Note: the PDK is modified. The flow below ran on IHP SG13G2 with a modified .lib file, in which the cells' delays, pin capacitances and power were randomly rescaled. The results are therefore not those of the original IHP SG13G2. The other PDK files (.lef, .gds, wire RC) are unchanged.

**src/rtl/uart_boot_loader_if.sv**
```systemverilog
// Byte-stream input and instruction-memory write port of the UART boot loader.
// The master side supplies received bytes; the slave side (the loader) drives the memory port and status.
interface uart_boot_loader_if;
    logic [7:0]  rx_data;
    logic        rx_valid;
    logic        wr_en;
    logic [31:0] wr_addr;
    logic [31:0] wr_data;
    logic        hold_cpu;
    logic        done;
    logic        error;
    logic [15:0] words_loaded;

    modport master (
        output rx_data, rx_valid,
        input  wr_en, wr_addr, wr_data, hold_cpu, done, error, words_loaded
    );

    modport slave (
        input  rx_data, rx_valid,
        output wr_en, wr_addr, wr_data, hold_cpu, done, error, words_loaded
    );
endinterface

```
**src/rtl/uart_boot_loader.sv**
```systemverilog
// Loads a checksummed program image from a UART byte stream into instruction memory,
// holding the core in reset until a complete, valid frame has been written.
module uart_boot_loader #(
    parameter logic [31:0] ADDR_BASE      = 32'h0040_0000,
    parameter int unsigned MAX_WORDS      = 64,
    parameter logic [23:0] TIMEOUT_CYCLES = 24'd5_000_000,
    parameter logic [7:0]  SYNC_BYTE      = 8'hA5
) (
    input  logic               clk,
    input  logic               rst,
    uart_boot_loader_if.slave  bus
);

    localparam int unsigned BYTE_W  = 8;
    localparam int unsigned CNT_W   = 16;
    localparam int unsigned TMO_W   = 24;
    localparam logic [TMO_W-1:0] TMO_LAST = TMO_W'(TIMEOUT_CYCLES - 24'd1);

    typedef enum logic [2:0] {
        S_IDLE,
        S_LEN_LO,
        S_LEN_HI,
        S_DATA,
        S_CHECK,
        S_DONE,
        S_ERR
    } state_t;

    state_t              state_q;
    logic [BYTE_W-1:0]   len_lo_q;
    logic [CNT_W-1:0]    len_q;
    logic [BYTE_W-1:0]   chk_q;
    logic [1:0]          idx_q;
    logic [23:0]         word_q;
    logic [TMO_W-1:0]    idle_q;
    logic                wr_en_q;
    logic [31:0]         wr_addr_q;
    logic [31:0]         wr_data_q;
    logic                hold_q;
    logic                done_q;
    logic                error_q;
    logic [CNT_W-1:0]    words_q;

    logic [CNT_W-1:0]    len_d;
    logic                timed_c;
    logic                tmo_hit_c;

    assign len_d     = {bus.rx_data, len_lo_q};
    assign timed_c   = (state_q == S_LEN_LO) || (state_q == S_LEN_HI) ||
                       (state_q == S_DATA)   || (state_q == S_CHECK);
    assign tmo_hit_c = timed_c && !bus.rx_valid && (idle_q == TMO_LAST);

    // Frame parser; every decision is taken on the edge carrying an rx_valid strobe.
    always_ff @(posedge clk or negedge rst) begin
        if (!rst) begin
            state_q   <= S_IDLE;
            len_lo_q  <= '0;
            len_q     <= '0;
            chk_q     <= '0;
            idx_q     <= '0;
            word_q    <= '0;
            idle_q    <= '0;
            wr_en_q   <= 1'b0;
            wr_addr_q <= ADDR_BASE;
            wr_data_q <= '0;
            hold_q    <= 1'b1;
            done_q    <= 1'b0;
            error_q   <= 1'b0;
            words_q   <= '0;
        end else begin
            wr_en_q <= 1'b0;

            // Advance the write pointer once the strobe cycle has been presented.
            if (wr_en_q) begin
                wr_addr_q <= wr_addr_q + 32'd4;
                words_q   <= words_q + 16'd1;
            end

            if (bus.rx_valid || !timed_c) begin
                idle_q <= '0;
            end else begin
                idle_q <= idle_q + 24'd1;
            end

            case (state_q)
                S_IDLE, S_ERR: begin
                    if (bus.rx_valid && (bus.rx_data == SYNC_BYTE)) begin
                        state_q   <= S_LEN_LO;
                        chk_q     <= '0;
                        words_q   <= '0;
                        error_q   <= 1'b0;
                        wr_addr_q <= ADDR_BASE;
                    end
                end
                S_LEN_LO: begin
                    if (bus.rx_valid) begin
                        len_lo_q <= bus.rx_data;
                        state_q  <= S_LEN_HI;
                    end
                end
                S_LEN_HI: begin
                    if (bus.rx_valid) begin
                        len_q <= len_d;
                        if (32'(len_d) > MAX_WORDS) begin
                            state_q <= S_ERR;
                            error_q <= 1'b1;
                        end else if (len_d == '0) begin
                            state_q <= S_CHECK;
                        end else begin
                            state_q <= S_DATA;
                            idx_q   <= '0;
                        end
                    end
                end
                S_DATA: begin
                    if (bus.rx_valid) begin
                        chk_q <= chk_q + bus.rx_data;
                        idx_q <= idx_q + 2'd1;
                        case (idx_q)
                            2'd0: word_q[7:0]   <= bus.rx_data;
                            2'd1: word_q[15:8]  <= bus.rx_data;
                            2'd2: word_q[23:16] <= bus.rx_data;
                            default: begin
                                wr_en_q   <= 1'b1;
                                wr_data_q <= {bus.rx_data, word_q};
                                // Previous word's count update is always complete by byte 3.
                                if ((words_q + 16'd1) == len_q) begin
                                    state_q <= S_CHECK;
                                end
                            end
                        endcase
                    end
                end
                S_CHECK: begin
                    if (bus.rx_valid) begin
                        if (bus.rx_data == chk_q) begin
                            state_q <= S_DONE;
                            done_q  <= 1'b1;
                            hold_q  <= 1'b0;
                        end else begin
                            state_q <= S_ERR;
                            error_q <= 1'b1;
                        end
                    end
                end
                S_DONE: begin
                end
                default: begin
                    state_q <= S_IDLE;
                end
            endcase

            if (tmo_hit_c) begin
                state_q <= S_ERR;
                error_q <= 1'b1;
            end
        end
    end

    assign bus.wr_en        = wr_en_q;
    assign bus.wr_addr      = wr_addr_q;
    assign bus.wr_data      = wr_data_q;
    assign bus.hold_cpu     = hold_q;
    assign bus.done         = done_q;
    assign bus.error        = error_q;
    assign bus.words_loaded = words_q;

endmodule
```
**src/flat_wrapper.sv**
```systemverilog
// flat-port wrapper written by rule: the top's interface ports become plain ports
module uart_boot_loader_flat 
#(
    parameter logic [31:0] ADDR_BASE      = 32'h0040_0000,
    parameter int unsigned MAX_WORDS      = 64,
    parameter logic [23:0] TIMEOUT_CYCLES = 24'd5_000_000,
    parameter logic [7:0]  SYNC_BYTE      = 8'hA5
)
  (clk, rst, bus_rx_data, bus_rx_valid, bus_wr_en, bus_wr_addr, bus_wr_data, bus_hold_cpu, bus_done, bus_error, bus_words_loaded);
  uart_boot_loader_if bus_i ();
  input  logic clk;
  input  logic rst;
  input wire logic [$bits(bus_i.rx_data)-1:0] bus_rx_data;
  input wire logic [$bits(bus_i.rx_valid)-1:0] bus_rx_valid;
  output wire logic [$bits(bus_i.wr_en)-1:0] bus_wr_en;
  output wire logic [$bits(bus_i.wr_addr)-1:0] bus_wr_addr;
  output wire logic [$bits(bus_i.wr_data)-1:0] bus_wr_data;
  output wire logic [$bits(bus_i.hold_cpu)-1:0] bus_hold_cpu;
  output wire logic [$bits(bus_i.done)-1:0] bus_done;
  output wire logic [$bits(bus_i.error)-1:0] bus_error;
  output wire logic [$bits(bus_i.words_loaded)-1:0] bus_words_loaded;
  assign bus_i.rx_data = bus_rx_data;
  assign bus_i.rx_valid = bus_rx_valid;
  assign bus_wr_en = bus_i.wr_en;
  assign bus_wr_addr = bus_i.wr_addr;
  assign bus_wr_data = bus_i.wr_data;
  assign bus_hold_cpu = bus_i.hold_cpu;
  assign bus_done = bus_i.done;
  assign bus_error = bus_i.error;
  assign bus_words_loaded = bus_i.words_loaded;
  uart_boot_loader #(.ADDR_BASE(ADDR_BASE), .MAX_WORDS(MAX_WORDS), .TIMEOUT_CYCLES(TIMEOUT_CYCLES), .SYNC_BYTE(SYNC_BYTE)) u_core (.clk(clk), .rst(rst), .bus(bus_i));
endmodule
```
**config.mk**
```make
export PLATFORM = ihp-sg13g2
export DESIGN_NAME = uart_boot_loader_flat
export DESIGN_NICKNAME = d
export VERILOG_FILES = /design/src/rtl/uart_boot_loader_if.sv /design/src/rtl/uart_boot_loader.sv /design/src/flat_wrapper.sv
export SDC_FILE = /design/constraint.sdc
export NUM_CORES = 1
export LEC_CHECK = 0
export BUFFER_PORTS_ARGS = -buffer_cell sg13g2_buf_4
export CAP_MARGIN = 20
export CORE_ASPECT_RATIO = 2
export CORE_MARGIN = 24
export CORE_UTILIZATION = 45
export DETAILED_ROUTE_END_ITERATION = 10
export GPL_ROUTABILITY_DRIVEN = 0
export LIB_FILES = /design/modified/sg13g2_stdcell_typ_1p20V_25C.lib
export PLACE_DENSITY = 0.69
export REMOVE_ABC_BUFFERS = 1
export SLEW_MARGIN = 30
export SYNTH_ARGS = -nofsm -noshare
export SYNTH_HDL_FRONTEND = slang
export SYNTH_SLANG_ARGS = --single-unit
```
**constraint.sdc**
```tcl
create_clock -name clk -period 3.2 [get_ports clk]
set_input_delay 0.16 -clock clk [delete_from_list [all_inputs] [get_ports clk]]
set_output_delay 0.16 -clock clk [all_outputs]
set_load 0.005 [all_outputs]
```
**ihp-sg13g2_excerpts/config.mk**
```make
# Some lines of ihp-sg13g2/config.mk
# A value set with ?= is a default, which the design's own settings replace.
export DONT_USE_CELLS += \
sg13g2_lgcp_1 \
sg13g2_sighold \
sg13g2_slgcp_1 \
sg13g2_dfrbp_2
export MIN_ROUTING_LAYER    ?= Metal2
export MAX_ROUTING_LAYER    ?= Metal5
```
**ihp-sg13g2_excerpts/tech.lef**
```lef
# Some lines of ihp-sg13g2/lef/sg13g2_tech.lef
LAYER Metal1
  TYPE ROUTING ;
  DIRECTION HORIZONTAL ;
  PITCH 0.42 ;
  WIDTH 0.16 ;
END Metal1
LAYER Metal2
  TYPE ROUTING ;
  DIRECTION VERTICAL ;
  PITCH 0.48 ;
  WIDTH 0.20 ;
END Metal2
LAYER Metal3
  TYPE ROUTING ;
  DIRECTION HORIZONTAL ;
  PITCH 0.42 ;
  WIDTH 0.20 ;
END Metal3
LAYER Metal4
  TYPE ROUTING ;
  DIRECTION VERTICAL ;
  PITCH 0.48 ;
  WIDTH 0.20 ;
END Metal4
LAYER Metal5
  TYPE ROUTING ;
  DIRECTION HORIZONTAL ;
  PITCH 0.42 ;
  WIDTH 0.20 ;
END Metal5
# Some lines of ihp-sg13g2/lef/sg13g2_stdcell.lef
SITE CoreSite
  CLASS CORE ;
  SIZE 0.48 BY 3.78 ;
END CoreSite
```
**ihp-sg13g2_excerpts/setRC.tcl**
```tcl
# Some lines of ihp-sg13g2/setRC.tcl
# kohm/um and pF/um, for estimates until the routed wires are extracted.
set_layer_rc -layer Metal2 -resistance 2.53519E-03 -capacitance 1.69121E-04
set_layer_rc -layer Metal3 -resistance 1.54329E-03 -capacitance 1.82832E-04
set_layer_rc -layer Metal4 -resistance 6.31424E-04 -capacitance 1.66454E-04
set_layer_rc -layer Metal5 -resistance 6.84051E-04 -capacitance 8.57431E-05
set_wire_rc -signal -resistance 2.07259E-03 -capacitance 1.73072E-04
set_wire_rc -clock -resistance 2.48603E-03 -capacitance 1.44812E-04
```
**ihp-sg13g2_excerpts/modified/cells.lib**
```liberty
/* Modified .lib (not the original IHP SG13G2 values) */
/* Excerpt of the modified library that the flow read. It holds, for a selection of cell families,
   the type with the most total area after synthesis of run 1. It also covers part of the worst
   setup path after layout of run 1. Delay tables are given for some arcs of that path, cut to the
   rows and columns near its slews and loads. Where several tables fit an arc's edges, the slowest
   sets its delay; tables that set no delay on this path are left out. The other tables are samples,
   cut to their first index points. Everything else is left out. */
/* /design/modified/sg13g2_stdcell_typ_1p20V_25C.lib (modified) */
library (sg13g2_stdcell_typ_1p20V_25C) {
  delay_model : table_lookup;
  capacitive_load_unit (1,pf);
  leakage_power_unit : "1pW";
  time_unit : "1ns";
  voltage_unit : "1V";
  input_threshold_pct_fall : 50;
  input_threshold_pct_rise : 50;
  nom_voltage : 1.2;
  output_threshold_pct_fall : 50;
  output_threshold_pct_rise : 50;
  slew_lower_threshold_pct_fall : 20;
  slew_lower_threshold_pct_rise : 20;
  slew_upper_threshold_pct_fall : 80;
  slew_upper_threshold_pct_rise : 80;
  power_lut_template (POWER_7x7ds1) {
    variable_1 : input_transition_time;
    variable_2 : total_output_net_capacitance;
  }
  lu_table_template (TIMING_DELAY_7x7ds1) {
    variable_1 : input_net_transition;
    variable_2 : total_output_net_capacitance;
  }
  power_lut_template (passive_POWER_7x1ds1) {
    variable_1 : input_transition_time;
  }
  cell (sg13g2_a21o_1) {
    area : 12.7008;
    cell_leakage_power : 197.87;
    pin (X) {
      direction : "output";
      function : "((A1*A2)+B1)";
      max_capacitance : 0.3;
      timing () {
        related_pin : "B1";
        timing_sense : positive_unate;
        timing_type : combinational;
        when : "(A1 * !A2)";
        cell_fall (TIMING_DELAY_7x7ds1) {
          index_1 ("0.0186, 0.0966");
          index_2 ("0.001, 0.0234, 0.039");
          values ( \
            "0.104563, 0.179513, 0.221213", \
            "0.142158, 0.217541, 0.259609" \
          );
        }
      }
    }
    pin (A1) {
      direction : "input";
      capacitance : 0.00260888;
    }
    pin (A2) {
      direction : "input";
      capacitance : 0.00269505;
    }
    pin (B1) {
      direction : "input";
      capacitance : 0.00252636;
    }
  }
  cell (sg13g2_and2_1) {
    area : 9.072;
    cell_leakage_power : 107.336;
    pin (X) {
      direction : "output";
      function : "(A*B)";
      max_capacitance : 0.3;
      timing () {
        related_pin : "A";
        timing_sense : positive_unate;
        timing_type : combinational;
        cell_rise (TIMING_DELAY_7x7ds1) {
          index_1 ("0.0186, 0.0966, 0.174");
          index_2 ("0.001, 0.0234, 0.039");
          values ( \
            "0.0709383, 0.144538, 0.1913", \
            "0.105381, 0.180022, 0.226703", \
            "0.127984, 0.203509, 0.250431" \
          );
        }
      }
    }
    pin (A) {
      direction : "input";
      capacitance : 0.00183064;
    }
    pin (B) {
      direction : "input";
      capacitance : 0.00182601;
    }
  }
  cell (sg13g2_buf_1) {
    area : 7.2576;
    cell_leakage_power : 82.7377;
    pin (X) {
      direction : "output";
      function : "A";
      max_capacitance : 0.3;
      timing () {
        related_pin : "A";
        timing_sense : positive_unate;
        timing_type : combinational;
        cell_rise (TIMING_DELAY_7x7ds1) {
          index_1 ("0.174, 0.3294, 0.6408");
          index_2 ("0.0234, 0.039");
          values ( \
            "0.269831, 0.338662", \
            "0.320272, 0.388974", \
            "0.393433, 0.461545" \
          );
        }
      }
    }
    pin (A) {
      direction : "input";
      capacitance : 0.00201442;
    }
  }
  cell (sg13g2_dfrbpq_1) {
    area : 48.9888;
    cell_leakage_power : 515.621;
    pin (Q) {
      direction : "output";
      function : "IQ";
      max_capacitance : 0.3;
      timing () {
        related_pin : "CLK";
        timing_sense : non_unate;
        timing_type : rising_edge;
        cell_rise (TIMING_DELAY_7x7ds1) {
          index_1 ("0.0186, 0.0966");
          index_2 ("0.001, 0.0234");
          values ( \
            "0.167254, 0.237065", \
            "0.207455, 0.277881" \
          );
        }
      }
    }
    pin (CLK) {
      direction : "input";
      capacitance : 0.0026035;
      internal_power () {
        rise_power (passive_POWER_7x1ds1) {
          index_1 ("0.0186, 0.0966, 0.174");
          values ( \
            "0.0187796, 0.0181228, 0.0181677" \
          );
        }
      }
    }
    pin (D) {
      direction : "input";
      capacitance : 0.00133444;
    }
    pin (RESET_B) {
      direction : "input";
      capacitance : 0.00478146;
    }
    ff (IQ,IQN) {
      clear : "RESET_B'";
      clocked_on : "CLK";
      next_state : "D";
    }
  }
  cell (sg13g2_dlygate4sd3_1) {
    area : 16.3296;
    pin (X) {
      direction : "output";
      function : "A";
      max_capacitance : 0.3;
      timing () {
        related_pin : "A";
        timing_sense : positive_unate;
        timing_type : combinational;
        cell_fall (TIMING_DELAY_7x7ds1) {
          index_1 ("0.0186, 0.0966, 0.174");
          index_2 ("0.001, 0.0234");
          values ( \
            "0.567109, 0.690542", \
            "0.635279, 0.758673", \
            "0.692384, 0.815879" \
          );
        }
      }
    }
    pin (A) {
      direction : "input";
      capacitance : 0.00133656;
    }
  }
  cell (sg13g2_inv_1) {
    area : 5.4432;
    cell_leakage_power : 59.223;
    pin (Y) {
      direction : "output";
      function : "!(A)";
      max_capacitance : 0.3;
      timing () {
        related_pin : "A";
        timing_sense : negative_unate;
        timing_type : combinational;
        cell_rise (TIMING_DELAY_7x7ds1) {
          index_1 ("0.0186, 0.0966, 0.174");
          index_2 ("0.001, 0.0234, 0.039");
          values ( \
            "0.0220042, 0.0908397, 0.137107", \
            "0.0426217, 0.136296, 0.184406", \
            "0.0529215, 0.172302, 0.226024" \
          );
        }
      }
    }
    pin (A) {
      direction : "input";
      capacitance : 0.00217926;
    }
  }
  cell (sg13g2_mux2_1) {
    area : 18.144;
    cell_leakage_power : 251.266;
    pin (X) {
      direction : "output";
      function : "(!S*A0)+(S*A1)";
      max_capacitance : 0.3;
      timing () {
        related_pin : "A0";
        timing_sense : positive_unate;
        timing_type : combinational;
        cell_rise (TIMING_DELAY_7x7ds1) {
          index_1 ("0.0186, 0.0966, 0.174");
          index_2 ("0.001, 0.0234");
          values ( \
            "0.0723191, 0.136964", \
            "0.104828, 0.169777", \
            "0.12695, 0.192716" \
          );
        }
      }
      internal_power () {
        related_pin : "S";
        rise_power (POWER_7x7ds1) {
          index_1 ("0.0186, 0.0966, 0.174");
          index_2 ("0.001, 0.0234, 0.039");
          values ( \
            "0.0131613, 0.0137132, 0.0137531", \
            "0.0130289, 0.0135528, 0.0136374", \
            "0.0129836, 0.0134049, 0.0134942" \
          );
        }
      }
    }
    pin (A0) {
      direction : "input";
      capacitance : 0.00183516;
    }
    pin (A1) {
      direction : "input";
      capacitance : 0.00190384;
    }
    pin (S) {
      direction : "input";
      capacitance : 0.0033332;
    }
  }
  cell (sg13g2_nand3_1) {
    area : 9.072;
    pin (Y) {
      direction : "output";
      function : "!(A*B*C)";
      max_capacitance : 0.3;
      timing () {
        related_pin : "B";
        timing_sense : negative_unate;
        timing_type : combinational;
        cell_fall (TIMING_DELAY_7x7ds1) {
          index_1 ("0.0966, 0.174, 0.3294");
          index_2 ("0.001, 0.0234");
          values ( \
            "0.0689918, 0.194067", \
            "0.0839001, 0.221512", \
            "0.104002, 0.268418" \
          );
        }
      }
    }
    pin (A) {
      direction : "input";
      capacitance : 0.00218863;
    }
    pin (B) {
      direction : "input";
      capacitance : 0.00228721;
    }
    pin (C) {
      direction : "input";
      capacitance : 0.00226417;
    }
  }
  cell (sg13g2_nand4_1) {
    area : 10.8864;
    cell_leakage_power : 62.2688;
    pin (Y) {
      direction : "output";
      function : "!(A*B*C*D)";
      max_capacitance : 0.3;
    }
    pin (A) {
      direction : "input";
      capacitance : 0.00218198;
    }
    pin (B) {
      direction : "input";
      capacitance : 0.00228786;
    }
    pin (C) {
      direction : "input";
      capacitance : 0.00230209;
    }
    pin (D) {
      direction : "input";
      capacitance : 0.0022795;
    }
  }
  cell (sg13g2_nor2_1) {
    area : 7.2576;
    cell_leakage_power : 119.41;
    pin (Y) {
      direction : "output";
      function : "!(A+B)";
      max_capacitance : 0.3;
    }
    pin (A) {
      direction : "input";
      capacitance : 0.00310149;
    }
    pin (B) {
      direction : "input";
      capacitance : 0.00297744;
    }
  }
  cell (sg13g2_nor4_1) {
    area : 10.8864;
    pin (Y) {
      direction : "output";
      function : "!(A+B+C+D)";
      max_capacitance : 0.3;
      timing () {
        related_pin : "D";
        timing_sense : negative_unate;
        timing_type : combinational;
        cell_rise (TIMING_DELAY_7x7ds1) {
          index_1 ("0.0966, 0.174, 0.3294");
          index_2 ("0.001, 0.0234, 0.039");
          values ( \
            "0.100527, 0.384468, 0.577946", \
            "0.120474, 0.412925, 0.60624", \
            "0.14934, 0.473481, 0.668019" \
          );
        }
      }
    }
    pin (A) {
      direction : "input";
      capacitance : 0.00304648;
    }
    pin (B) {
      direction : "input";
      capacitance : 0.00306306;
    }
    pin (C) {
      direction : "input";
      capacitance : 0.00303178;
    }
    pin (D) {
      direction : "input";
      capacitance : 0.00288924;
    }
  }
  cell (sg13g2_o21ai_1) {
    area : 9.072;
    cell_leakage_power : 106.378;
    pin (Y) {
      direction : "output";
      function : "!((A1+A2)*B1)";
      max_capacitance : 0.3;
      timing () {
        related_pin : "A1";
        timing_sense : negative_unate;
        timing_type : combinational;
        cell_rise (TIMING_DELAY_7x7ds1) {
          index_1 ("0.0186, 0.0966");
          index_2 ("0.001, 0.0234, 0.039");
          values ( \
            "0.0949149, 0.31755, 0.469997", \
            "0.135395, 0.363565, 0.516414" \
          );
        }
      }
    }
    pin (A1) {
      direction : "input";
      capacitance : 0.00313554;
    }
    pin (A2) {
      direction : "input";
      capacitance : 0.00310676;
    }
    pin (B1) {
      direction : "input";
      capacitance : 0.00298496;
    }
  }
  cell (sg13g2_or3_1) {
    area : 12.7008;
    cell_leakage_power : 148.746;
    pin (X) {
      direction : "output";
      function : "(A+B+C)";
      max_capacitance : 0.3;
      timing () {
        related_pin : "A";
        timing_sense : positive_unate;
        timing_type : combinational;
        cell_rise (TIMING_DELAY_7x7ds1) {
          index_1 ("0.0186, 0.0966, 0.174");
          index_2 ("0.001, 0.0234");
          values ( \
            "0.090379, 0.185076", \
            "0.147619, 0.242868", \
            "0.186535, 0.283312" \
          );
        }
      }
    }
    pin (A) {
      direction : "input";
      capacitance : 0.00194567;
    }
    pin (B) {
      direction : "input";
      capacitance : 0.00189572;
    }
    pin (C) {
      direction : "input";
      capacitance : 0.00180231;
    }
  }
  cell (sg13g2_tielo) {
    area : 7.2576;
    cell_leakage_power : 52.0632;
    pin (L_LO) {
      direction : "output";
      function : "0";
    }
  }
  cell (sg13g2_xor2_1) {
    area : 14.5152;
    cell_leakage_power : 182.969;
    pin (X) {
      direction : "output";
      function : "(A^B)";
      max_capacitance : 0.3;
      timing () {
        related_pin : "A";
        timing_sense : non_unate;
        timing_type : combinational;
        cell_rise (TIMING_DELAY_7x7ds1) {
          index_1 ("0.0186, 0.0966, 0.174");
          index_2 ("0.001, 0.0234, 0.039");
          values ( \
            "0.0980728, 0.318414, 0.469325", \
            "0.145857, 0.373691, 0.525093", \
            "0.175099, 0.420222, 0.572892" \
          );
        }
      }
      internal_power () {
        related_pin : "B";
        rise_power (POWER_7x7ds1) {
          index_1 ("0.0186, 0.0966, 0.174");
          index_2 ("0.001, 0.0234");
          values ( \
            "0.0143978, 0.0135494", \
            "0.0129858, 0.0128734", \
            "0.0126705, 0.0127134" \
          );
        }
      }
    }
    pin (A) {
      direction : "input";
      capacitance : 0.00436641;
    }
    pin (B) {
      direction : "input";
      capacitance : 0.00390306;
    }
  }
}
```
# results with the modified .lib
# Cells and area after synthesis of run 1, for the excerpt's cell types
synth_cells_by_type:
  columns: ["cell", "count", "total_area_um2"]
  rows:
  - ["dfrbpq_1", 167, 8181.1]
  - ["mux2_1", 84, 1524.1]
  - ["xor2_1", 47, 682.2]
  - ["nor2_1", 90, 653.2]
  - ["nand4_1", 35, 381.0]
  - ["buf_1", 43, 312.1]
  - ["o21ai_1", 32, 290.3]
  - ["nand3_1", 27, 244.9]
  - ["a21o_1", 15, 190.5]
  - ["nor4_1", 12, 130.6]
  - ["and2_1", 14, 127.0]
  - ["inv_1", 19, 103.4]
  - ["or3_1", 6, 76.2]
  - ["tielo", 1, 7.3]
  - ["other types (18)", 235, 2547.3]
  - ["all cells", 827, 15451.3]

# Cell delays on the worst setup path of the routed design of run 1
# With extracted wires. A load is pins plus wire; the timer also models wire resistance, so a delay can differ from the table's value at that load.
layout_launch:
  path_kind: "input -> register"
  input_arrival_ns: 0.1600
layout_arcs:
  columns: ["cell", "arc", "edge_in_out", "wire_delay_in_ns", "in_slew_ns", "fanout", "load_cap_pF", "cell_delay_ns"]
  rows:
  - ["dlygate4sd3_1", "A->X", "fall->fall", 0.0002, 0.0005, 1, 0.0108, 0.6051]
  - ["buf_4", "A->X", "fall->fall", 0.0002, 0.0945, 5, 0.0229, 0.1803]
  - ["buf_1", "A->X", "fall->fall", 0.0006, 0.0528, 5, 0.0250, 0.1996]
  - ["nor4_1", "D->Y", "fall->rise", 0.0006, 0.1324, 2, 0.0066, 0.1824]
  - ["nand3_1", "B->Y", "rise->fall", 0.0001, 0.1861, 2, 0.0085, 0.1321]
  - ["nor2b_1", "A->Y", "fall->rise", 0.0001, 0.0937, 8, 0.0437, 0.3346]
  - ["buf_1", "A->X", "rise->rise", 0.0011, 0.3859, 6, 0.0283, 0.3549]
  - ["buf_1", "A->X", "rise->rise", 0.0005, 0.1950, 8, 0.0343, 0.3244]
  - ["nor3_1", "B->Y", "rise->fall", 0.0003, 0.2303, 1, 0.0033, 0.0936]
  - ["a21o_1", "B1->X", "fall->fall", 0.0000, 0.0629, 1, 0.0020, 0.1292]
layout_path_end:
  arrival_ns: 2.6998
  t_required_ns: 3.6904
  slack_ns: 0.9906

# results with the modified .lib
==> qor.txt, run 1 <==
total power draw - 11.84 mW
CTS H-tree depth - 5
max-fanout violation count - 1
# hold bufs at CTS - 8
clock buffer depth - 3
dpl hpwl - 21.54 mm
CTS Buf Count - 49
CP bufs+invs - 5
top cell family by delay on the critical path - buffers and inverters
layout cell share with drive strength beyond 1 - 0.1594
Hold Vio Cnt, Final - 0
crit share post-route - 0.6905
clock power share - 0.249
number of global-route vias before repair - 6239
Slowest-stage cell, CP - dlygate4sd3_1
Synth area leaders - dfrbpq_1 (53%), mux2_1 (9.9%), xor2_1 (4.4%), nor2_1 (4.2%), xnor2_1 (3.8%)
Reg area - 8181 µm²
Final Critical Period - 2209 ps
core area - 33560 µm²
final setup vio count - 0
Layout Nets - 991
maximum VDD drop - 0.03357 V
pwr/cell area - 644.4 nW/µm²
first-pass GRT wire length - 44.00 mm
most common cell after layout, fill and taps aside - dfrbpq_1
Area Overhead vs Synth - 18.86%
Pint - 10.09 mW
cell chain of the critical path - dlygate4sd3_1 > buf_4 > buf_1 > nor4_1 > nand3_1 > nor2b_1 > buf_1 > buf_1 > nor3_1 > a21o_1
CP Launch Type - input port
drt first pass iters - 4
Clock Latency Late Sink - 620 ps
total number of vias - 6205
Syn. warnings - 1
maxcap violations - 0
initial antenna violation count - 0
Slowest Stage Delay on Critical Path - 610 ps
R2R depth - 8
Worst Path Max Fanout - 8
Synth top area share - 0.5295
Max Clock Freq - 452.6 MHz
FF-to-FF setup slack - 1070 ps
DRT antenna net count - 0
Die ar. - 55510 µm²
CP endpoint kind - flop
cell taking the most area after synthesis - dfrbpq_1
drc violations - 0
Sw Share - 0.1471
GR Util All Layers - 0.06945
TritonCTS clock tree - built
sequential share of the synthesized area - 0.5295
Most common cell on crit path - buf_1
Pins Over Slew Limit - 0
TNS Setup - 0 ps
fin cells - 985
worst path arrival time - 2700 ps
pin count of the biggest net entering global routing - 17
combinational cell fraction of total power - 0.192
gr ovfl total - 0
CP Class - input port to flop
Cell Rows - 68
Hold WC Path Type - input port to asynchronous set/reset pin
Syn Area/Cell - 18.68 µm²
Reg-to-Reg Start - u_core.bus.words_loaded[3]$_DFF_PN0_
RSZ-0062 raised after global routing - false
multi-input logic area - 6468 µm²
Starting Density - 0.4604
Routed Wire Length - 28.20 mm
Slew headroom - 0.7655
# Taps - 0
Ports - 95
Synth Register Bits - 167
Die W - 179.0 µm
CTS resizes - 0
most frequent cells in the layout - dfrbpq_1 (167), buf_4 (92), nor2_1 (90)
sequential power share - 0.560
worst-margin pin slew - 587.9 ps
ANT cells - 0
leak pwr - 979.6 nW
status - finished with violations
DR WL/cell - 28.62 µm
post-CTS setup buffers - 0
Psw - 1.741 mW
drt via density - 6.299
critical path required time - 3690 ps
Die Y - 310.1 µm
First DRT Iteration DRCs - 264
Mapped Cells - 827
Fillers - 1801
buffers added on ports - 92
RR Endpoint - u_core.state_q[2]$_DFFE_PN0P_
synth unique cells - 32
Netlist Area Pre-Place - 15450 µm²
failing checks - fanout limit
placed insts - 921
clock slew at reported path FFs - 40 ps
skew final - 13.08 ps
CTS sink cnt - 167
CTS Root Cell - buf_8
worst max-delay path by stage:
stage | startpoint | to | cells past startpoint
floorplan | u_core.state_q[1]$_DFFE_PN0P_ | u_core.chk_q[5]$_DFFE_PN0P_ | 7
global placement | bus_rx_data[1] | u_core.bus.words_loaded[6]$_DFF_PN0_ | 8
detailed placement | bus_rx_data[1] | u_core.bus.wr_addr[21]$_DFF_PN0_ | 9
CTS | u_core.bus.words_loaded[3]$_DFF_PN0_ | u_core.state_q[2]$_DFFE_PN0P_ | 8
global route | u_core.bus.words_loaded[3]$_DFF_PN0_ | u_core.state_q[2]$_DFFE_PN0P_ | 8
finish | bus_rx_data[3] | u_core.bus.wr_addr[21]$_DFF_PN0_ | 10
area by class of cell:
type                            instances  area share
Multi-Input combinational cell        564      0.3522
Sequential cell                       167      0.4455
Clock buffer                           56     0.08536
Timing Repair Buffer                  177      0.1106
Inverter                               19    0.005631
Tie cell                                2   0.0007904
cell usage after synthesis:
master,number
dfrbpq_1,167
nor2_1,90
mux2_1,84
xor2_1,47
nand2_1,46
buf_1,43
xnor2_1,40
nand4_1,35
o21ai_1,32
nand3_1,27
buf_2,25
nor2b_1,23
nor3_1,23
inv_1,19
a21o_1,15
and2_1,14
a21oi_1,12
nor4_1,12
nand2b_1,10
and3_1,8
or2_1,8
nand3b_1,7
and4_1,6
or3_1,6
a221oi_1,5
or4_1,5
buf_4,4
buf_8,4
nor3_2,4
a22oi_1,3
nor4_2,2
tielo,1
worst reg2reg max path, delay by kind of cell, from the launching register on:
kind | cells | stage delay, ps
buffers and inverters | 1 | 330
muxes | 1 | 160
and+or+nand+nor | 5 | 1120
DFF | 1 | 280
AOI/OAI and AO/OA | 1 | 100
cell families after synthesis:
kind of cell	synth area share
AND/OR/NAND/NOR	0.1933
flip-flops	0.5295
buffers and inverters	0.05143
XOR/XNOR	0.08173
multiplexers	0.09864
AO/OA/AOI/OAI	0.04497
other	0.0004697
layer usage:
metal   GRT usage  wire [µm]  share of wire  vias to the layer above
Metal1          -          -              -                     3269
Metal2     0.1924      16360           0.58                     2803
Metal3    0.09296      10830           0.38                      133
Metal4   0.002294       1002          0.036                        0
Metal5          0          0              0                        -
per-stage QoR:
step                      setup slack [ps]  hold slack [ps]  instance area, µm²  utilization
after floorplan                      743.4            263.8               14770            -
after global placement                1130            277.3               16670       0.4966
after detailed placement              1045            289.8               16670       0.4966
after CTS                             1060            32.87               18370       0.5473
after global routing                 861.0            29.42               18370       0.5473
final                                990.6            39.02               18370       0.5473
state kept, by name (all words and copies together) (netlist names), 8 cells and up:
signal / count
u_core.bus.wr_data: 32
u_core.bus.wr_addr: 30
u_core.idle_q: 24
u_core.word_q: 24
u_core.bus.words_loaded: 16
u_core.len_q: 16
u_core.chk_q: 8
u_core.len_lo_q: 8
power groups by stage:
stage          Combinational (mW)  Clock [mW]  Sequential (mW)
2_1_floorplan                1.42           0             6.58
3_3_place_gp                 2.24           0             6.69
3_5_place_dp                 2.27           0             6.69
4_1_cts                      2.29        2.97             6.64
5_1_grt                      2.47        3.08             6.70
6_report                     2.27        2.94             6.62
(Power assumes the default switching activity.)
==> run 2: changes to the inputs <==
--- a/config.mk
+++ b/config.mk
@@ -5,6 +5,7 @@
 export SDC_FILE = /design/constraint.sdc
 export NUM_CORES = 1
 export LEC_CHECK = 0
+export ABC_AREA = 1
 export BUFFER_PORTS_ARGS = -buffer_cell sg13g2_buf_4
 export CAP_MARGIN = 20
 export CORE_ASPECT_RATIO = 2
@@ -13,7 +14,7 @@
 export DETAILED_ROUTE_END_ITERATION = 10
 export GPL_ROUTABILITY_DRIVEN = 0
 export LIB_FILES = /design/modified/sg13g2_stdcell_typ_1p20V_25C.lib
-export PLACE_DENSITY = 0.69
+export PLACE_DENSITY = 0.72
 export REMOVE_ABC_BUFFERS = 1
 export SLEW_MARGIN = 30
 export SYNTH_ARGS = -nofsm -noshare
==> constraint.sdc (replaced) <==
create_clock -name clk -period 1.8 [get_ports clk]
set_input_delay 0.09 -clock clk [delete_from_list [all_inputs] [get_ports clk]]
set_output_delay 0.09 -clock clk [all_outputs]
set_load 0.005 [all_outputs]
# results with the modified .lib
==> qor.txt, run 2 <==
Pint - 16.64 mW (was 10.09 mW)
skew final - 17.94 ps (was 13.08 ps)
cell taking the most area after synthesis - dfrbpq_1 (unchanged)
total number of vias - 7486 (was 6205)
drt via density - 5.750 (was 6.299)
pin count of the biggest net entering global routing - 17 (unchanged)
most frequent cells in the layout - nand2_1 (182), inv_1 (176), dfrbpq_1 (163) (was dfrbpq_1 (167), buf_4 (92), nor2_1 (90))
sequential share of the synthesized area - 0.5423 (was 0.5295)
maxcap violations - 0 (unchanged)
ANT cells - 0 (unchanged)
Synth top area share - 0.5423 (was 0.5295)
core area - 32700 µm² (was 33560 µm²)
maximum VDD drop - 0.01670 V (was 0.03357 V)
First DRT Iteration DRCs - 513 (was 264)
drt first pass iters - 4 (unchanged)
number of global-route vias before repair - 6986 (was 6239)
Netlist Area Pre-Place - 15090 µm² (was 15450 µm²)
worst path arrival time - 2390 ps (was 2700 ps)
first-pass GRT wire length - 46.78 mm (was 44.00 mm)
R2R depth - 15 (was 8)
Slew headroom - 0.8518 (was 0.7655)
Area Overhead vs Synth - 26.60% (was 18.86%)
total power draw - 19.34 mW (was 11.84 mW)
most common cell after layout, fill and taps aside - nand2_1 (was dfrbpq_1)
Syn Area/Cell - 14.56 µm² (was 18.68 µm²)
TritonCTS clock tree - built (unchanged)
pwr/cell area - 1013 nW/µm² (was 644.4 nW/µm²)
Clock Latency Late Sink - 610 ps (was 620 ps)
clock power share - 0.270 (was 0.249)
buffers added on ports - 92 (unchanged)
Die W - 177.5 µm (was 179.0 µm)
worst setup margin - -104.7 ps (was 990.6 ps)
prevailing post-synth register cell - dfrbpq_1 (unchanged)
hold path cells - 1
Pins Over Slew Limit - 0 (unchanged)
worst-margin pin slew - 371.6 ps (was 587.9 ps)
Max Clock Freq - 525.0 MHz
initial antenna violation count - 0 (unchanged)
DR WL/cell - 23.46 µm (was 28.62 µm)
Fillers - 1726 (was 1801)
max-fanout violation count - 1 (unchanged)
layout cell share with drive strength beyond 1 - 0.1790 (was 0.1594)
crit share post-route - 1.058
sequential power share - 0.583 (was 0.560)
RSZ-0062 raised after global routing - true (was false)
CP endpoint kind - flop (unchanged)
combinational cell fraction of total power - 0.147 (was 0.192)
Worst Hold End - u_core.bus.done$_DFFE_PN0P_
Synth area leaders - dfrbpq_1 (54%), nand2_1 (9.2%), inv_1 (6.6%), a21oi_1 (5.3%), nand3_1 (5.2%) (was dfrbpq_1 (53%), mux2_1 (9.9%), xor2_1 (4.4%), nor2_1 (4.2%), xnor2_1 (3.8%))
CTS H-tree depth - 5 (unchanged)
failing checks - fanout limit, setup timing (was fanout limit)
Reg-to-Reg Start - u_core.bus.wr_addr[3]$_DFF_PN0_ (was u_core.bus.words_loaded[3]$_DFF_PN0_)
final setup vio count - 15 (was 0)
CP Class - flop to flop (was input port to flop)
most frequent cell after synthesis - nand2_1 (was dfrbpq_1)
# Taps - 0 (unchanged)
CP Launch Type - flop (was input port)
Sw Share - 0.1397 (was 0.1471)
Cell Rows - 67 (was 68)
Syn. warnings - 1 (unchanged)
clock slew at reported path FFs - 40 ps (about the same)
dpl hpwl - 22.51 mm (was 21.54 mm)
flip-flop count of the largest register after layout - 32 (unchanged)
hold slack - 313.3 ps (was 39.02 ps)
Worst Path Max Fanout - 3 (was 8)
Post-synth top cells - nand2_1 (191), inv_1 (182), dfrbpq_1 (167) (was dfrbpq_1 (167), nor2_1 (90), mux2_1 (84))
gr ovfl total - 0 (unchanged)
Synth Register Bits - 167 (unchanged)
Mapped Cells - 1036 (was 827)
RR Endpoint - u_core.bus.wr_addr[3]$_DFF_PN0_ (was u_core.state_q[2]$_DFFE_PN0P_)
critical path required time - 2280 ps (was 3690 ps)
Die ar. - 54470 µm² (was 55510 µm²)
GR Util All Layers - 0.07551 (was 0.06945)
synth unique cells - 30 (was 32)
hold wc startpoint - u_core.bus.done$_DFFE_PN0P_
Starting Density - 0.4614 (was 0.4604)
Ports - 95 (unchanged)
fin cells - 1302 (was 985)
Psw - 2.702 mW (was 1.741 mW)
drc violations - 0 (unchanged)
Die Y - 306.9 µm (was 310.1 µm)
Hold Vio Cnt, Final - 0 (unchanged)
Routed Wire Length - 30.54 mm (was 28.20 mm)
DRT antenna net count - 0 (unchanged)
status - finished with violations (unchanged)
placed insts - 1168 (was 921)
CTS Root Cell - buf_8 (unchanged)
Hold WC Path Type - flop to flop (was input port to asynchronous set/reset pin)
clock buffer depth - 3 (unchanged)
leak pwr - 882.8 nW (was 979.6 nW)
CTS sink cnt - 167 (unchanged)
FF-to-FF setup slack - -100 ps (was 1070 ps)
CTS Buf Count - 49 (unchanged)
Layout Nets - 1308 (was 991)
Final Critical Period - 1905 ps
==> run 2: logic make-up after synthesis <==
group,share of synthesized area
flip-flops,0.5423
AND/OR/NAND/NOR,0.2711
multiplexers,0.003608
XOR/XNOR,0.006735
AO/OA/AOI/OAI,0.08202
buffers and inverters,0.09381
other,0.0004811
==> run 2: worst max-delay path by stage <==
stage                                               from                            endpoint  slack [ps]  cells after the start
floorplan                  u_core.state_q[1]$_DFFE_PN0P_  u_core.bus.wr_data[15]$_DFFE_PN0P_        -250                      5
global placement    u_core.bus.words_loaded[0]$_DFF_PN0_       u_core.state_q[0]$_DFFE_PN0P_          20                     17
detailed placement            u_core.idle_q[0]$_DFF_PN0_         u_core.idle_q[22]$_DFF_PN0_         -60                     18
CTS                           u_core.idle_q[0]$_DFF_PN0_         u_core.idle_q[21]$_DFF_PN0_          -2                     19
global route        u_core.bus.words_loaded[2]$_DFF_PN0_       u_core.state_q[1]$_DFFE_PN0P_        -280                     17
finish                   u_core.bus.wr_addr[3]$_DFF_PN0_     u_core.bus.wr_addr[3]$_DFF_PN0_        -100                     15
==> run 2: power by group through the flow <==
stage / logic (mW) / registers (mW) / clock network (mW)
final: 2.85 / 11.3 / 5.22
after global routing: 3.19 / 11.4 / 5.44
after CTS: 2.83 / 11.3 / 5.27
after detailed placement: 2.76 / 11.4 / 0
after global placement: 2.72 / 11.4 / 0
after floorplan: 1.46 / 11.3 / 0
==> run 2: stage by stage <==
step	setup TNS, ps	setup slack [ps]	area, µm²	util
floorplan	-8096	-254.2	14680	-
global placement	0	15.47	16720	0.5112
detailed placement	-129.9	-55.67	16730	0.5116
CTS	-1.661	-1.661	18710	0.5723
global route	-3537	-284.4	19100	0.5841
finish	-659.2	-104.7	19100	0.5841
==> run 2: cell type report <==
class | instances | area [µm²] | share of cell area
clock buffers | 56 | 1568 | 0.08207
repair buffers | 259 | 2731 | 0.1430
flip-flops and latches | 167 | 8188 | 0.4287
inverters | 183 | 1016 | 0.05320
multi-input cells | 635 | 5583 | 0.2923
tie cells | 2 | 14.52 | 0.0007600
==> run 2: timing repair <==
| action | in CTS | in global routing |
|---|---|---|
| gates cloned | 0 | 0 |
| hold buffers | 11 | 0 |
| pin swaps | 13 | 26 |
| setup buffers | 31 | 39 |
| hold endpoints to repair | 55 | 0 |
| setup endpoints to repair | 7 | 23 |
| resized for setup | 5 | 36 |
==> run 2: critical path, cell delays in order, from the launching register on <==
cell and delay [ps]:
dfrbpq_1 200, nand3_1 120, buf_1 160, buf_1 130
buf_1 120, buf_1 120, buf_1 110, buf_1 100
buf_1 110, buf_1 110, buf_1 110, buf_1 110
buf_1 120, buf_1 110, nand3_1 40, inv_2 30
==> run 2: per-layer routing <==
| metal | vias to the layer above | track usage | wire [µm] |
|---|---|---|---|
| Metal1 | 3919 | - | - |
| Metal2 | 3331 | 0.2199 | 18250 |
| Metal3 | 233 | 0.09533 | 10780 |
| Metal4 | 3 | 0.0004933 | 1499 |
| Metal5 | - | 0 | 13 |
==> run 3: changes to the inputs <==
--- a/config.mk
+++ b/config.mk
@@ -13,6 +13,7 @@
 export CORE_UTILIZATION = 45
 export DETAILED_ROUTE_END_ITERATION = 10
 export GPL_ROUTABILITY_DRIVEN = 0
+export GPL_TIMING_DRIVEN = 0
 export LIB_FILES = /design/modified/sg13g2_stdcell_typ_1p20V_25C.lib
 export PLACE_DENSITY = 0.72
 export REMOVE_ABC_BUFFERS = 1
==> constraint.sdc (replaced) <==
create_clock -name clk -period 1.8 [get_ports clk]
set_input_delay 0.09 -clock clk [delete_from_list [all_inputs] [get_ports clk]]
set_output_delay 0.09 -clock clk [all_outputs]
set_load 0.02 [all_outputs]
# results with the modified .lib
==> qor.txt, run 3 (synthesis results as in run 2) <==
first-pass GRT wire length - 49.11 mm (was 46.78 mm)
CTS H-tree depth - 5 (unchanged)
hold path cells - 1 (unchanged)
skew final - 8.019 ps (was 17.94 ps)
Slowest-stage cell, CP - dfrbpq_2 (was dfrbpq_1)
Final Critical Period - 2105 ps (was 1905 ps)
clock power share - 0.265 (was 0.270)
flip-flop count of the largest register after layout - 32 (unchanged)
worst-margin pin slew - 423.1 ps (was 371.6 ps)
worst path arrival time - 2590 ps (was 2390 ps)
Reg-to-Reg Start - u_core.idle_q[1]$_DFF_PN0_ (was u_core.bus.wr_addr[3]$_DFF_PN0_)
Pins Over Slew Limit - 0 (unchanged)
dpl hpwl - 22.89 mm (was 22.51 mm)
initial antenna violation count - 0 (unchanged)
ANT cells - 0 (unchanged)
RR Endpoint - u_core.idle_q[7]$_DFF_PN0_ (was u_core.bus.wr_addr[3]$_DFF_PN0_)
status - finished with violations (unchanged)
drt via density - 5.864 (was 5.750)
final setup vio count - 14 (was 15)
maxcap violations - 0 (unchanged)
Clock Latency Late Sink - 610 ps (about the same)
Die Y - 306.9 µm (unchanged)
maximum VDD drop - 0.01307 V (was 0.01670 V)
Max Clock Freq - 475.1 MHz (was 525.0 MHz)
Hold WC Path Type - flop to flop (unchanged)
leak pwr - 881.5 nW (was 882.8 nW)
Sw Share - 0.1515 (was 0.1397)
CTS Root Cell - buf_8 (unchanged)
Ports - 95 (unchanged)
Starting Density - 0.4614 (unchanged)
Fillers - 1690 (was 1726)
critical path required time - 2280 ps (about the same)
clock buffer depth - 3 (unchanged)
Slowest Stage Delay on Critical Path - 210 ps (was 200 ps)
TNS Setup - -1013 ps (was -659.2 ps)
R2R depth - 17 (was 15)
Cell Rows - 67 (unchanged)
Area Overhead vs Synth - 27.82% (was 26.60%)
layout cell share with drive strength beyond 1 - 0.2045 (was 0.1790)
Slew headroom - 0.8313 (was 0.8518)
pin count of the biggest net entering global routing - 17 (unchanged)
CP endpoint kind - flop (unchanged)
most frequent cells in the layout - nand2_1 (176), inv_1 (170), dfrbpq_1 (161) (was nand2_1 (182), inv_1 (176), dfrbpq_1 (163))
Die ar. - 54470 µm² (unchanged)
Hold Vio Cnt, Final - 0 (unchanged)
pre-CTS setup slack - -752.7 ps (was -55.67 ps)
most common cell after layout, fill and taps aside - nand2_1 (unchanged)
buffers added on ports - 92 (unchanged)
drc violations - 0 (unchanged)
CTS sink cnt - 167 (unchanged)
RSZ-0062 raised after global routing - true (unchanged)
pwr/cell area - 1021 nW/µm² (was 1013 nW/µm²)
gr ovfl total - 0 (unchanged)
Pint - 16.71 mW (was 16.64 mW)
max-fanout violation count - 1 (unchanged)
TritonCTS clock tree - built (unchanged)
drt first pass iters - 4 (unchanged)
sequential power share - 0.572 (was 0.583)
worst setup margin - -305.0 ps (was -104.7 ps)
number of global-route vias before repair - 7224 (was 6986)
Worst Hold End - u_core.bus.done$_DFFE_PN0P_ (unchanged)
total number of vias - 7600 (was 7486)
combinational cell fraction of total power - 0.162 (was 0.147)
Routed Wire Length - 32.04 mm (was 30.54 mm)
DR WL/cell - 24.72 µm (was 23.46 µm)
core area - 32700 µm² (unchanged)
GR Util All Layers - 0.07880 (was 0.07551)
FF-to-FF setup slack - -300 ps (was -100 ps)
Die W - 177.5 µm (unchanged)
Most common cell on crit path - buf_1 (unchanged)
Layout Nets - 1302 (was 1308)
# Taps - 0 (unchanged)
cell chain of the critical path - nand2_2 > nor2_2 > nand2_2 > nor2_2 > nand2_2 > nor3_2 > buf_1 > buf_1 > buf_1 > buf_1 > buf_1 > buf_1 > buf_1 > buf_1 > buf_1 > inv_2 > and3_1 (was nand3_1 > buf_1 > buf_1 > buf_1 > buf_1 > buf_1 > buf_1 > buf_1 > buf_1 > buf_1 > buf_1 > buf_1 > buf_1 > nand3_1 > inv_2)
CP Launch Type - flop (unchanged)
CTS Buf Count - 49 (unchanged)
Psw - 2.984 mW (was 2.702 mW)
top cell family by delay on the critical path - buffers and inverters (unchanged)
CP bufs+invs - 10 (was 13)
Worst Path Max Fanout - 2 (was 3)
worst setup path startpoint - u_core.idle_q[1]$_DFF_PN0_ (was u_core.bus.wr_addr[3]$_DFF_PN0_)
First DRT Iteration DRCs - 418 (was 513)
failing checks - fanout limit, setup timing (unchanged)
hold wc startpoint - u_core.bus.done$_DFFE_PN0P_ (unchanged)
CP Class - flop to flop (unchanged)
DRT antenna net count - 0 (unchanged)
clock slew at reported path FFs - 40 ps (about the same)
crit share post-route - 1.169 (was 1.058)
## run 3: cell count changes in the layout (fill, tap and decap cells not counted), moves of 3 or more
| cell | delta |
|---|---|
| buf_8 | +10 |
| nand2_1 | -6 |
| nor2_2 | +5 |
| nand2_2 | +6 |
| buf_2 | -3 |
| inv_1 | -6 |
| buf_1 | -13 |
| inv_2 | +7 |
| nor2_1 | -5 |
## run 3: worst max-delay path by stage
stage / slack [ps] / endpoint / depth (start not counted)
after CTS: -90 / u_core.bus.wr_addr[30]$_DFF_PN0_ / 18
final: -300 / u_core.idle_q[7]$_DFF_PN0_ / 17
after detailed placement: -750 / u_core.bus.wr_addr[30]$_DFF_PN0_ / 19
after floorplan: -250 / u_core.bus.wr_data[15]$_DFFE_PN0P_ / 5
after global placement: -1210 / u_core.bus.wr_data[19]$_DFFE_PN0P_ / 5
after global routing: -430 / u_core.idle_q[7]$_DFF_PN0_ / 17
## run 3: power by group through the flow
stage	registers (mW)	logic, mW	clock network [mW]
after global placement	11.4	2.91	0
after detailed placement	11.4	3.03	0
after global routing	11.4	3.54	5.43
final	11.3	3.20	5.23
after floorplan	11.5	1.45	0
after CTS	11.3	3.11	5.26
## run 3: cell type report
class                   instances  area [µm²]  area share
clock buffers                  56        1568     0.08129
inverters                     183        1023     0.05307
repair buffers                253        2841      0.1473
flip-flops and latches        167        8192      0.4248
tie cells                       2       14.52   0.0007527
multi-input cells             635        5645      0.2927
## run 3: worst reg2reg max path: stages (launching register included)
cell and delay (ps):
dfrbpq_2 210, nand2_2 50, nor2_2 70, nand2_2 50, nor2_2 60, nand2_2 50
nor3_2 100, buf_1 150, buf_1 110, buf_1 120, buf_1 120, buf_1 130
buf_1 140, buf_1 160, buf_1 140, buf_1 160, inv_2 60, and3_1 90
## run 3: routing by layer
layer	routed length (µm)	track usage	vias to the layer above
Metal1	-	-	3900
Metal2	18670	0.2245	3436
Metal3	11520	0.1004	262
Metal4	1847	0.004275	2
Metal5	1	0	-
## run 3: metrics by stage
| step | instance area, µm² | hold WS, ps | util | instances | power, mW |
|---|---|---|---|---|---|
| floorplan | 14680 | 186.1 | - | 987 | 13.00 |
| finish | 19280 | 297.8 | 0.5897 | 1296 | 19.69 |
| global route | 19280 | 316.5 | 0.5897 | 1296 | 20.33 |
| detailed placement | 16520 | 285.6 | 0.5052 | 1149 | 14.41 |
| CTS | 18810 | 298.9 | 0.5753 | 1274 | 19.64 |
| global placement | 16010 | 276.5 | 0.4897 | 1079 | 14.29 |
## run 3: timing repair
action                     in CTS  in global routing
gates resized for setup        38                 70
hold buffers                    9                  0
setup buffers                  61                 34
hold endpoints to repair       62                  0
setup endpoints to repair      81                 80
pin swaps                      25                 48
